`src/rtl/sram_arbiter.sv`:
```
// Round-robin arbiter sharing one SRAM slave between N bus masters.
// One transaction at a time; the grant is held until the final response.
module sram_arbiter #(
  parameter int N  = 2,
  parameter int AW = 32,
  parameter int DW = 32
) (
  input  logic            clk,
  input  logic            reset,
  input  logic [N-1:0]    m_arvalid,
  input  logic [N-1:0]    m_awvalid,
  input  logic [N-1:0]    m_wvalid,
  input  logic [N-1:0]    m_rready,
  input  logic [N-1:0]    m_bready,
  input  logic [N*AW-1:0] m_araddr,
  input  logic [N*AW-1:0] m_awaddr,
  input  logic [N*DW-1:0] m_wdata,
  input  logic [N*DW-1:0] m_len,
  input  logic [N-1:0]    m_load_unsign,
  output logic [N-1:0]    m_arready,
  output logic [N-1:0]    m_awready,
  output logic [N-1:0]    m_wready,
  output logic [N-1:0]    m_rvalid,
  output logic [N-1:0]    m_rresp,
  output logic [N-1:0]    m_bvalid,
  output logic [N-1:0]    m_bresp,
  output logic [DW-1:0]   m_rdata,
  output logic            s_arvalid,
  output logic            s_awvalid,
  output logic            s_wvalid,
  output logic            s_rready,
  output logic            s_bready,
  output logic            s_load_unsign,
  output logic [AW-1:0]   s_araddr,
  output logic [AW-1:0]   s_awaddr,
  output logic [DW-1:0]   s_wdata,
  output logic [DW-1:0]   s_len,
  input  logic            s_arready,
  input  logic            s_awready,
  input  logic            s_wready,
  input  logic            s_rvalid,
  input  logic            s_rresp,
  input  logic            s_bvalid,
  input  logic            s_bresp,
  input  logic [DW-1:0]   s_rdata,
  output logic [N-1:0]    grant,
  output logic            busy
);

  localparam int GW = (N > 1) ? $clog2(N) : 1;

  typedef enum logic [1:0] {
    IDLE,
    READ,
    WRITE
  } state_t;

  state_t        state, state_n;
  logic [GW-1:0] gidx, gidx_n;
  logic [GW-1:0] last, last_n;
  logic [GW-1:0] cand;
  logic          found;
  logic [N-1:0]  req;

  logic [AW-1:0] araddr_a [N];
  logic [AW-1:0] awaddr_a [N];
  logic [DW-1:0] wdata_a  [N];
  logic [DW-1:0] len_a    [N];

  for (genvar i = 0; i < N; i++) begin : g_unpack
    assign araddr_a[i] = m_araddr[i*AW +: AW];
    assign awaddr_a[i] = m_awaddr[i*AW +: AW];
    assign wdata_a[i]  = m_wdata[i*DW +: DW];
    assign len_a[i]    = m_len[i*DW +: DW];
  end

  assign req     = m_arvalid | m_awvalid;
  assign m_rdata = s_rdata;

  always_ff @(posedge clk or posedge reset) begin
    if (reset) begin
      state <= IDLE;
      gidx  <= '0;
      last  <= GW'(N - 1);
    end else begin
      state <= state_n;
      gidx  <= gidx_n;
      last  <= last_n;
    end
  end

  // Rotating search starts just past the previous owner.
  always_comb begin
    state_n = state;
    gidx_n  = gidx;
    last_n  = last;
    cand    = '0;
    found   = 1'b0;
    unique case (state)
      IDLE: begin
        for (int k = 1; k <= N; k++) begin
          cand = GW'((int'(last) + k) % N);
          if (!found && req[cand]) begin
            found  = 1'b1;
            gidx_n = cand;
          end
        end
        if (found)
          state_n = m_arvalid[gidx_n] ? READ : WRITE;
      end
      READ: begin
        if (s_rvalid && m_rready[gidx]) begin
          state_n = IDLE;
          last_n  = gidx;
        end
      end
      WRITE: begin
        if (s_bvalid && m_bready[gidx]) begin
          state_n = IDLE;
          last_n  = gidx;
        end
      end
      default: state_n = IDLE;
    endcase
  end

  always_comb begin
    m_arready     = '0;
    m_awready     = '0;
    m_wready      = '0;
    m_rvalid      = '0;
    m_rresp       = '0;
    m_bvalid      = '0;
    m_bresp       = '0;
    s_arvalid     = 1'b0;
    s_awvalid     = 1'b0;
    s_wvalid      = 1'b0;
    s_rready      = 1'b0;
    s_bready      = 1'b0;
    s_load_unsign = 1'b0;
    s_araddr      = '0;
    s_awaddr      = '0;
    s_wdata       = '0;
    s_len         = '0;
    grant         = '0;
    busy          = 1'b0;
    // The SRAM's bresp trails the B handshake, so route it outside WRITE.
    m_bresp[gidx] = s_bresp && !reset;
    unique case (state)
      READ: begin
        grant[gidx]     = 1'b1;
        busy            = 1'b1;
        s_arvalid       = m_arvalid[gidx];
        s_araddr        = araddr_a[gidx];
        s_len           = len_a[gidx];
        s_load_unsign   = m_load_unsign[gidx];
        s_rready        = m_rready[gidx];
        m_arready[gidx] = s_arready;
        m_rvalid[gidx]  = s_rvalid;
        m_rresp[gidx]   = s_rresp;
      end
      WRITE: begin
        grant[gidx]     = 1'b1;
        busy            = 1'b1;
        s_awvalid       = m_awvalid[gidx];
        s_awaddr        = awaddr_a[gidx];
        s_wvalid        = m_wvalid[gidx];
        s_wdata         = wdata_a[gidx];
        s_len           = len_a[gidx];
        s_bready        = m_bready[gidx];
        m_awready[gidx] = s_awready;
        m_wready[gidx]  = s_wready;
        m_bvalid[gidx]  = s_bvalid;
      end
      default: ;
    endcase
  end

endmodule
```
`config.mk`:
```
export PLATFORM = ihp-sg13g2
export DESIGN_NAME = sram_arbiter
export DESIGN_NICKNAME = d
export VERILOG_FILES = /design/src/rtl/sram_arbiter.sv
export SDC_FILE = /design/constraint.sdc
export NUM_CORES = 1
export LEC_CHECK = 0
export BUFFER_PORTS_ARGS = -buffer_cell sg13g2_buf_2
export CORE_MARGIN = 35
export CORE_UTILIZATION = 29
export CTS_CLUSTER_SIZE = 4
export DETAILED_ROUTE_END_ITERATION = 10
export PLACE_DENSITY = 0.8
export SLEW_MARGIN = 20
export SYNTH_ARGS = -nofsm -noshare
export SYNTH_HDL_FRONTEND = slang
export SYNTH_SLANG_ARGS = --single-unit
```
`constraint.sdc`:
```
create_clock -name clk -period 0.8 [get_ports clk]
set_input_delay 0 -clock clk [delete_from_list [all_inputs] [get_ports clk]]
set_output_delay 0 -clock clk [all_outputs]
set_load 0.02 [all_outputs]
```
==> summary.md, run 1 <==
| Metric | Value |
|---|---|
| Status | `finished, violations left` |
| Failing checks | `negative setup slack` |
| Tapcell count | `0` |
| Post-synth top area share | `31.28%` |
| DRT iter0 DRCs | `844` |
| Critical Path, Cell by Cell | `buf_2 > nor2b_2 > nor2_2 > buf_8 > buf_16 > nor2_1 > buf_2` |
| First-pass GRT wire length | `55930 um` |
| Finished Layout Cells | `1021` |
| Crit. End Element | `output pin` |
| Metal4 WL | `7439 um` |
| DR pass1 iterations | `4` |
| Layout Utilization | `95.56%` |
| Yosys reg bits | `4` |
| Vias in the first global route | `5697` |
| Fin nets | `1332` |
| Final Skew | `4.808 ps` |
| Fin crit period | `1141 ps` |
| Max H-tree Level | `1` |
| Total CTS buffers | `3` |
| Fin. max-slew vios | `0` |
| WL Metal3 | `21290 um` |
| Hold Path Sink | `m_rdata[21]` |
| CTS Buffer Depth | `2` |
| CP arrival | `1140 ps` |
| WL Metal2 | `24450 um` |
| Hold Path Stages | `0` |
| # diodes | `0` |
| Synth Instances | `531` |
| Synthesized area | `4663 sq um` |
| Row Count | `32` |
| Synth warn | `1` |
| Highest Clock Rate | `876.5 MHz` |
| Final period util | `142.6%` |
| Maximum vdd drop | `0.03394 V` |
| Share of layout cells above drive strength 1 | `78.65%` |
| Drc violations | `0` |
| Synth cell types | `23` |
| # placed instances | `984` |
| Final HPWL DP | `30770 um` |
| Routed wire per std cell | `52.23 um` |
| CTS tree | `done` |
| CP max stage cell | `dfrbpq_2` |
| Mapped Nets | `840` |
| Max-fanout violation count | `0` |
| CP required | `800 ps` |
| Cell Pwr Density | `1630 nW/um^2` |
| Via count | `6893` |
| Detailed Route WL | `53320 um` |
| Reg2Reg Setup Slack | `-310 ps` |
| Final instance area | `14650 sq um` |
| Crit Path Class | `reg -> out` |
| Reg-to-Reg End | `last$_DFFE_PP1P_` |
| GRT Util Overall | `13.65%` |
| Grt ovf | `0` |
| Max incr delay on CP | `210 ps` |
| Post-synth top area cell | `nand2_1` |
| Slew @ Worst Pin | `320.9 ps` |
| Die ar. | `38730 sq um` |
| Core Region | `15330 sq um` |
| Cell mode on critical path | `buf_2` |
| Sequential area share after synthesis | `4.202%` |
| # IOs | `492` |
| R2R Path Start | `state[0]$_DFFE_PP0P_` |
| Leak | `343.9 nW` |
| Kind of cell adding the most delay to the critical path | `buffers and inverters` |
| Buf/Inv on CP | `4` |
| CTS root buffer | `buf_4` |
| Final hold viol count | `0` |
| Die span in y | `196.8 um` |
| Top_reg_cell synth | `dfrbpq_1` |
| Dpl cell area | `9103 sq um` |
| Worst skew pair latency | `160 ps` |
| Crit-path max FO | `8` |
| Critical Path Start Type | `flop` |
| Slew headroom | `87.20%` |
| Hold Startpoint | `s_rdata[21]` |
| Hold Crit Class | `in -> out` |
| FF-to-FF path depth | `7` |
| Syn_area_per_cell | `8.782 sq um` |
| Max Cap Viol | `0` |
| Clk pin slew, worst setup/hold paths | `30 ps` |
| Port Buffers | `427` |
| Horiz. Die Dim | `196.8 um` |
| Setup TNS | `-35280 ps` |
| Initial antenna violation count | `0` |
| Routed vias/inst | `6.751` |
| RSZ-0062 raised after global routing | `yes` |
| Final Setup Violations | `155` |
| Main area contributors after synthesis | `nand2_1 31%, a21oi_1 27%, and2_1 7.8%, nor2_1 6.2%, buf_1 6.1%` |
| Final setup margin | `-340.9 ps` |
| Syn-to-layout area delta | `214.1%` |
| Starting density of the core | `30.42%` |
| Clk sinks | `4` |
| ANT nets after route | `0` |
| Pin count of the biggest net entering global routing | `9` |
| RePlAce Congestion | `0.6356` |
## cells in the mapped netlist, types with 3 or more instances
master / number
dfrbpq_1: 4
inv_1: 4
buf_1: 39
nor2_1: 40
a21oi_1: 137
and2_1: 40
buf_8: 7
buf_2: 26
and3_1: 6
nand2_1: 201
buf_4: 7
nand2b_1: 3
## through the flow
step           worst slack (ps)  hold slack (ps)  power [mW]
2_1_floorplan            0.5153            55.62       5.875
3_3_place_gp             -66.12          0.07988       10.71
3_5_place_dp             -235.8          0.07988       10.80
4_1_cts                  -162.6          0.07988       17.14
5_1_grt                  -368.7           0.1301       24.49
6_report                 -340.9          0.01643       23.88
## state kept, by name, summed over array words and instances, names as in the netlist
signal and cells:
state 2, gidx 1, last 1
## area by class of cell
class,instances,area (sq um)
Timing Repair Buffer,566,9631
Multi-Input combinational cell,444,4732
Fill cell,230,680.4
Sequential cell,4,201.4
Clock buffer,3,43.55
Inverter,4,39.92
## metal layers
layer	part of all wire [%]	track usage, %	vias to the layer above
Metal3	40	20.04	803
Metal5	0.27	0	-
Metal2	46	34.56	3409
Metal1	-	-	2669
Metal4	14	1.671	12
## worst reg2reg max path, stage delays in order, from the launching register on
cell and delay (ps):
dfrbpq_2 210, buf_2 100, nor2b_2 120, buf_1 130
buf_1 90, nand3_1 100, nand2_2 60, mux2_1 180
## worst max path at each step
| stage | startpoint | to | slack [ps] | cells after the start |
|---|---|---|---|---|
| 4_1_cts | gidx$_DFFE_PP0P_ | s_wdata[9] | -160 | 8 |
| 3_5_place_dp | gidx$_DFFE_PP0P_ | s_araddr[18] | -240 | 8 |
| 3_3_place_gp | gidx$_DFFE_PP0P_ | s_len[18] | -70 | 6 |
| 6_report | state[0]$_DFFE_PP0P_ | s_len[16] | -340 | 7 |
| 2_1_floorplan | gidx$_DFFE_PP0P_ | last$_DFFE_PP1P_ | 0.5 | 5 |
| 5_1_grt | gidx$_DFFE_PP0P_ | s_wdata[8] | -370 | 8 |
## repair_timing
action | 4_1_cts | 5_1_grt
pin swaps | 82 | 78
gates resized for setup | 330 | 256
setup endpoints to repair | 153 | 155
hold buffers | 0 | 0
setup buffers | 17 | 18
## cells in the final DEF, fill, tap and decap left out, types with 2 or more instances in the layout
master | netlist | final
nor2_1 | 40 | 2
buf_16 | 0 | 53
and2_1 | 40 | 35
nand3_1 | 2 | 2
buf_2 | 26 | 312
a21o_1 | 2 | 2
a21oi_2 | 0 | 101
nand2b_2 | 0 | 2
buf_4 | 7 | 5
nor2b_2 | 2 | 2
nor2_2 | 0 | 38
nor3_2 | 0 | 2
buf_8 | 7 | 179
dfrbpq_2 | 0 | 3
and3_1 | 6 | 6
nand2_2 | 1 | 97
and2_2 | 0 | 5
mux2_2 | 1 | 2
o21ai_1 | 2 | 2
inv_1 | 4 | 2
nand2_1 | 201 | 105
a21oi_1 | 137 | 36
buf_1 | 39 | 20
## cell families (layout without fill, tap and decap cells)
family,after synthesis,after routing,synth area share (%)
buffers and inverters,83,573,17.32
AO/OA/AOI/OAI,141,141,27.59
AND/OR/NAND/NOR,300,300,49.69
multiplexers,3,3,1.206
flip-flops,4,4,4.202
## where the power goes
group	internal, mW	switching (mW)
combinational	13.2	9.91
sequential	0.421	0.132
clock	0.136	0.0735
total	13.8	10.1
No activity file was read; power rests on OpenSTA's default activity.
==> inputs of run 2 (changes only) <==
--- a/config.mk
+++ b/config.mk
@@ -11,6 +11,7 @@
 export CTS_CLUSTER_SIZE = 4
 export DETAILED_ROUTE_END_ITERATION = 10
 export PLACE_DENSITY = 0.8
+export REMOVE_ABC_BUFFERS = 1
 export SLEW_MARGIN = 20
 export SYNTH_ARGS = -nofsm -noshare
 export SYNTH_HDL_FRONTEND = slang
==> summary.md, run 2 (synthesis results as in run 1) <==
| Metric | Value |
|---|---|
| Slew headroom | `91.48%` |
| Routed vias/inst | `6.410` |
| Worst setup path end | `s_wdata[27]` |
| Reg-to-Reg End | `last$_DFFE_PP1P_` |
| RePlAce Congestion | `0.6519` |
| Clk sinks | `4` |
| First-pass GRT wire length | `52210 um` |
| Crit path from | `gidx$_DFFE_PP0P_` |
| Max H-tree Level | `1` |
| Tapcell count | `0` |
| Critical Path Start Type | `flop` |
| # diodes | `0` |
| Biggest register | `state` |
| Register area | `201.4 sq um` |
| CP arrival | `1030 ps` |
| CTS Buffer Depth | `2` |
| Core Region | `15330 sq um` |
| Reg2Reg Setup Slack | `-190 ps` |
| WL Metal3 | `18240 um` |
| Final Setup Violations | `154` |
| Top Registers | `state x2, gidx x1, last x1` |
| ANT nets after route | `0` |
| DR pass1 iterations | `5` |
| Die ar. | `38730 sq um` |
| Starting density of the core | `30.42%` |
| CP required | `800 ps` |
| Finished Layout Cells | `1000` |
| Largest register FFs | `2` |
| Final hold viol count | `0` |
| Max-fanout violation count | `0` |
| Fin crit period | `1035 ps` |
| WL Metal2 | `23680 um` |
| Pin count of the biggest net entering global routing | `9` |
| Final setup margin | `-234.8 ps` |
| Crit-path max FO | `8` |
| Final Skew | `1.681 ps` |
| Max Cap Viol | `0` |
| Clk pin slew, worst setup/hold paths | `30 ps` |
| RSZ-0062 raised after global routing | `yes` |
| Pre-CTS setup slack | `-67.79 ps` |
| Row Count | `32` |
| R2R Path Start | `state[1]$_DFFE_PP0P_` |
| Horiz. Die Dim | `196.8 um` |
| DRT iter0 DRCs | `876` |
| Failing checks | `negative setup slack` |
| Die span in y | `196.8 um` |
| CTS tree | `done` |
| Hold Crit Class | `in -> out` |
| Final period util | `129.4%` |
| Vias in the first global route | `5215` |
| Total of fill cells in the finished design | `492` |
| Leak | `381.9 nW` |
| Metal4 WL | `4955 um` |
| Detailed Route WL | `47350 um` |
| Via count | `6410` |
| Most frequent cells in the layout | `332 x buf_2, 162 x buf_8, 155 x nand2_1, 81 x a21oi_2, 56 x a21oi_1` |
| CTS root buffer | `buf_4` |
| Port Buffers | `427` |
| GRT Util Overall | `13.04%` |
| Routed wire per std cell | `47.35 um` |
| Crit. End Element | `output pin` |
| Final HPWL DP | `32180 um` |
| Most common cell after layout, fill and taps aside | `buf_2` |
| Fin. max-slew vios | `0` |
| Slew @ Worst Pin | `213.7 ps` |
| Drc violations | `0` |
| Worst skew pair latency | `160 ps` |
| FF-to-FF path depth | `6` |
| Status | `finished, violations left` |
| Share of layout cells above drive strength 1 | `70.20%` |
| Area of the multi-input gates | `4418 sq um` |
| Grt ovf | `0` |
| Initial antenna violation count | `0` |
| Maximum vdd drop | `0.04241 V` |
| # IOs | `492` |
| Crit Path Class | `reg -> out` |
| Total CTS buffers | `3` |
| Highest Clock Rate | `966.3 MHz` |
| Syn-to-layout area delta | `174.0%` |
| # placed instances | `978` |
| Cell Pwr Density | `1475 nW/um^2` |
| Fin nets | `1311` |
==> run 2: worst min path at each step <==
stage          slack [ps]  cells after the start           to         from
2_1_floorplan           0                      0   m_rdata[0]   s_rdata[0]
3_3_place_gp         0.08                      0  m_rdata[25]  s_rdata[25]
3_5_place_dp         0.08                      0  m_rdata[25]  s_rdata[25]
4_1_cts              0.08                      0  m_rdata[25]  s_rdata[25]
5_1_grt               0.3                      0  m_rdata[30]  s_rdata[30]
6_report             0.02                      0  m_rdata[25]  s_rdata[25]
==> run 2: what timing repair did <==
item	CTS	global route
gates resized for setup	226	189
pin swaps	37	64
hold buffers	0	0
endpoints found under the setup margin	154	154
setup buffers	8	14
==> run 2: per-layer routing <==
layer   vias up  global-route usage, %  part of all wire (%)
Metal3      628                  19.13                    39
Metal2     3143                  32.80                    50
Metal4       14                  1.117                    10
Metal1     2625                      -                     -
Metal5        -                 0.5533                   1.0
==> run 2: report_power, final <==
part	switching, mW	internal (mW)
logic	8.36	9.78
registers	0.0806	0.421
clock network	0.0608	0.136
==> run 2: cell type report <==
type,count,share of cell area [%]
Clock buffer,3,0.3408
Inverter,4,0.2272
Timing Repair Buffer,545,63.28
Sequential cell,4,1.576
Multi-Input combinational cell,444,34.58
==> run 2: worst max-delay path: stages (launching register included) <==
cell	delay, ps
dfrbpq_2	210
inv_2	60
buf_8	100
buf_8	90
buf_8	80
nand2_1	70
a21oi_1	130
buf_2	140
==> run 2: metrics by stage <==
step | cell area, sq um | utilization (%) | TNS (ps) | total power, mW | hold WS, ps
CTS | 11130 | 72.63 | -19450 | 14.79 | 0.08338
floorplan | 3877 | - | -382000 | 4.078 | 0
global route | 12780 | 83.36 | -31480 | 19.51 | 0.2905
detailed placement | 9070 | 59.17 | -2830 | 10.78 | 0.08338
global placement | 9070 | 59.17 | -1400 | 10.70 | 0.08338
finish | 12780 | 83.36 | -23210 | 18.84 | 0.01644
==> inputs of run 3 (changes only) <==
--- a/config.mk
+++ b/config.mk
@@ -5,9 +5,10 @@
 export SDC_FILE = /design/constraint.sdc
 export NUM_CORES = 1
 export LEC_CHECK = 0
+export ABC_AREA = 1
 export BUFFER_PORTS_ARGS = -buffer_cell sg13g2_buf_2
 export CORE_MARGIN = 35
-export CORE_UTILIZATION = 29
+export CORE_UTILIZATION = 28
 export CTS_CLUSTER_SIZE = 4
 export DETAILED_ROUTE_END_ITERATION = 10
 export PLACE_DENSITY = 0.8
==> summary.md, run 3 <==
| Metric | Value |
|---|---|
| CP required | `800 ps` |
| Post-synth top area share | `27.82%` |
| Layout Utilization | `70.96%` |
| Die ar. | `37990 sq um` |
| Max incr delay on CP | `200 ps` |
| Port Buffers | `427` |
| RSZ-0062 raised after global routing | `yes` |
| Final setup margin | `-326.8 ps` |
| DRT iter0 DRCs | `363` |
| Cell mode on critical path | `buf_16` |
| WL Metal2 | `16580 um` |
| Highest Clock Rate | `887.4 MHz` |
| Most common cell in the netlist | `inv_1` |
| Share of layout cells above drive strength 1 | `57.50%` |
| Routed wire per std cell | `35.93 um` |
| Horiz. Die Dim | `194.9 um` |
| Fin. max-slew vios | `0` |
| Most frequent cells in the layout | `433 x buf_2, 142 x inv_1, 134 x o21ai_1, 102 x a21oi_1, 44 x nand2_2` |
| Metal4 WL | `1228 um` |
| Leak | `405.4 nW` |
| Critical Path, Cell by Cell | `inv_4 > nor2_2 > buf_8 > buf_16 > buf_16 > o21ai_1 > a21oi_1 > buf_2` |
| Worst skew pair latency | `160 ps` |
| # IOs | `492` |
| Max Cap Viol | `0` |
| DR pass1 iterations | `4` |
| Status | `finished, violations left` |
| CP arrival | `1130 ps` |
| Biggest register | `state` |
| Final period util | `140.9%` |
| Final hold viol count | `0` |
| Vias in the first global route | `4573` |
| Post-synth top area cell | `o21ai_1` |
| Tapcell count | `0` |
| CTS tree | `done` |
| Kind of cell adding the most delay to the critical path | `buffers and inverters` |
| Pre-CTS setup slack | `-216.5 ps` |
| CTS root buffer | `buf_4` |
| Drc violations | `0` |
| Post-synthesis compound-gate area fraction | `49.42%` |
| Syn_area_per_cell | `8.076 sq um` |
| Final instance area | `10710 sq um` |
| Via count | `5216` |
| Starting density of the core | `28.94%` |
| Crit Path Class | `reg -> out` |
| CP max stage cell | `dfrbpq_2` |
| Final Skew | `2.431 ps` |
| Row Count | `32` |
| Top_reg_cell synth | `dfrbpq_1` |
| Synth Instances | `541` |
| Clk pin slew, worst setup/hold paths | `30 ps` |
| Largest family of logic cells by synthesized area | `compound AO/OA/AOI/OAI gates` |
| Slew headroom | `93.53%` |
| Main area contributors after synthesis | `o21ai_1 28%, a21oi_1 22%, inv_1 18%, nand2_1 8.6%, buf_1 7.8%` |
| Top cells by count, synth | `144 x inv_1, 134 x o21ai_1, 104 x a21oi_1` |
| Final Setup Violations | `152` |
| Failing checks | `negative setup slack` |
| Max H-tree Level | `1` |
| Setup TNS | `-31610 ps` |
| Die span in y | `194.9 um` |
| GRT Util Overall | `11.17%` |
| Synthesized area | `4369 sq um` |
| Hold Crit Class | `in -> out` |
| Detailed Route WL | `36180 um` |
| Final HPWL DP | `31390 um` |
| Grt ovf | `0` |
| Total CTS buffers | `3` |
| Synth cell types | `16` |
| Xor and xnor area share after synthesis | `0%` |
| Slew @ Worst Pin | `162.3 ps` |
| Initial antenna violation count | `0` |
| Sequential area share after synthesis | `4.485%` |
| Largest register FFs | `2` |
| Core Region | `15100 sq um` |
| Mux contribution to synthesized area | `0%` |
| Syn-to-layout area delta | `145.2%` |
| Overall power | `14.86 mW` |
| Simple-gate portion of the synthesized area | `14.12%` |
| RePlAce Congestion | `0.6588` |
| First-pass GRT wire length | `43860 um` |
| Top Registers | `state x2, gidx x1, last x1` |
| ANT nets after route | `0` |
| Pin count of the biggest net entering global routing | `9` |
| Fin crit period | `1127 ps` |
| Max-fanout violation count | `0` |
| Crit. End Element | `output pin` |
| Buf/Inv on CP | `5` |
| Routed vias/inst | `5.180` |
| CTS Buffer Depth | `2` |
| Cell Pwr Density | `1387 nW/um^2` |
| Crit-path max FO | `8` |
| Yosys reg bits | `4` |
| Synth warn | `1` |
| Maximum vdd drop | `0.02245 V` |
| Most common cell after layout, fill and taps aside | `buf_2` |
| Critical Path Start Type | `flop` |
| Dpl cell area | `8809 sq um` |
| Clk sinks | `4` |
| Fin nets | `1318` |
| # diodes | `0` |
| WL Metal3 | `18110 um` |
-- run 3: cell types whose count changed in the layout (fill, tap and decap cells not counted), sizes merged, moves of 2 or more --
| cell | previous run | this run |
|---|---|---|
| nor2 | 40 | 5 |
| nand2b | 3 | 1 |
| a21o | 2 | 0 |
| and3 | 6 | 0 |
| o21ai | 2 | 134 |
| mux2 | 3 | 0 |
| nor3 | 2 | 14 |
| and2 | 40 | 0 |
| inv | 4 | 148 |
| a21oi | 137 | 104 |
| nor2b | 3 | 0 |
| nand2 | 202 | 55 |
| buf | 548 | 539 |
-- run 3: path summary, 6_finish.rpt --
| check | slack (ps) | to | startpoint | cells past startpoint |
|---|---|---|---|---|
| max in group asynchronous | 620 | state[1]$_DFFE_PP0P_ | reset | 2 |
| min | 0.08 | m_rdata[28] | s_rdata[28] | 0 |
| min reg2reg | 310 | last$_DFFE_PP1P_ | last$_DFFE_PP1P_ | 2 |
| max reg2reg | -160 | last$_DFFE_PP1P_ | gidx$_DFFE_PP0P_ | 9 |
| max | -330 | s_awaddr[13] | state[1]$_DFFE_PP0P_ | 8 |
| min in group asynchronous | 160 | state[0]$_DFFE_PP0P_ | reset | 2 |
-- run 3: report_power, final --
group	internal [mW]	switching (mW)	total [mW]
clock	0.136	0.0644	0.201
combinational	7.30	6.86	14.2
sequential	0.421	0.0754	0.497
-- run 3: per-stage QoR --
| step | cells | hold slack (ps) |
|---|---|---|
| 6_report | 1007 | 0.08017 |
| 4_1_cts | 1001 | 0.1115 |
| 2_1_floorplan | 468 | 0 |
| 5_1_grt | 1007 | 0.2612 |
| 3_3_place_gp | 991 | 0.1115 |
| 3_5_place_dp | 992 | 0.1115 |
-- run 3: layout make-up --
class / count / area, sq um
Timing Repair Buffer: 536 / 6554
Inverter: 148 / 876.4
Multi-Input combinational cell: 316 / 3037
Clock buffer: 3 / 43.55
Sequential cell: 4 / 201.4
Fill cell: 760 / 4384
-- run 3: timing repair --
item,CTS,global route
setup buffers,6,14
resized for setup,97,101
pin swaps,3,12
hold buffers,0,0
endpoints found under the setup margin,153,155
-- run 3: worst reg2reg max path: stages (launching register included) --
cell      delay (ps)
dfrbpq_2         220
inv_8             60
buf_1             80
buf_1             80
nand2_2           60
nand2_2           40
nand2_2           50
nand2_2           60
nand3_1          100
a21oi_1           90
-- run 3: cells by family after synthesis --
logic type             count (synthesis)
AO/OA/AOI/OAI                        238
buffers and inverters                221
flip-flops                             4
AND/OR/NAND/NOR                       78
-- run 3: layer usage --
metal / share of wire (%) / vias to the layer above / GRT usage, %
Metal1: - / 2606 / -
Metal2: 46 / 2424 / 23.62
Metal3: 50 / 182 / 20.73
Metal4: 3.4 / 4 / 0.1685
Metal5: 0.75 / - / 0.3423
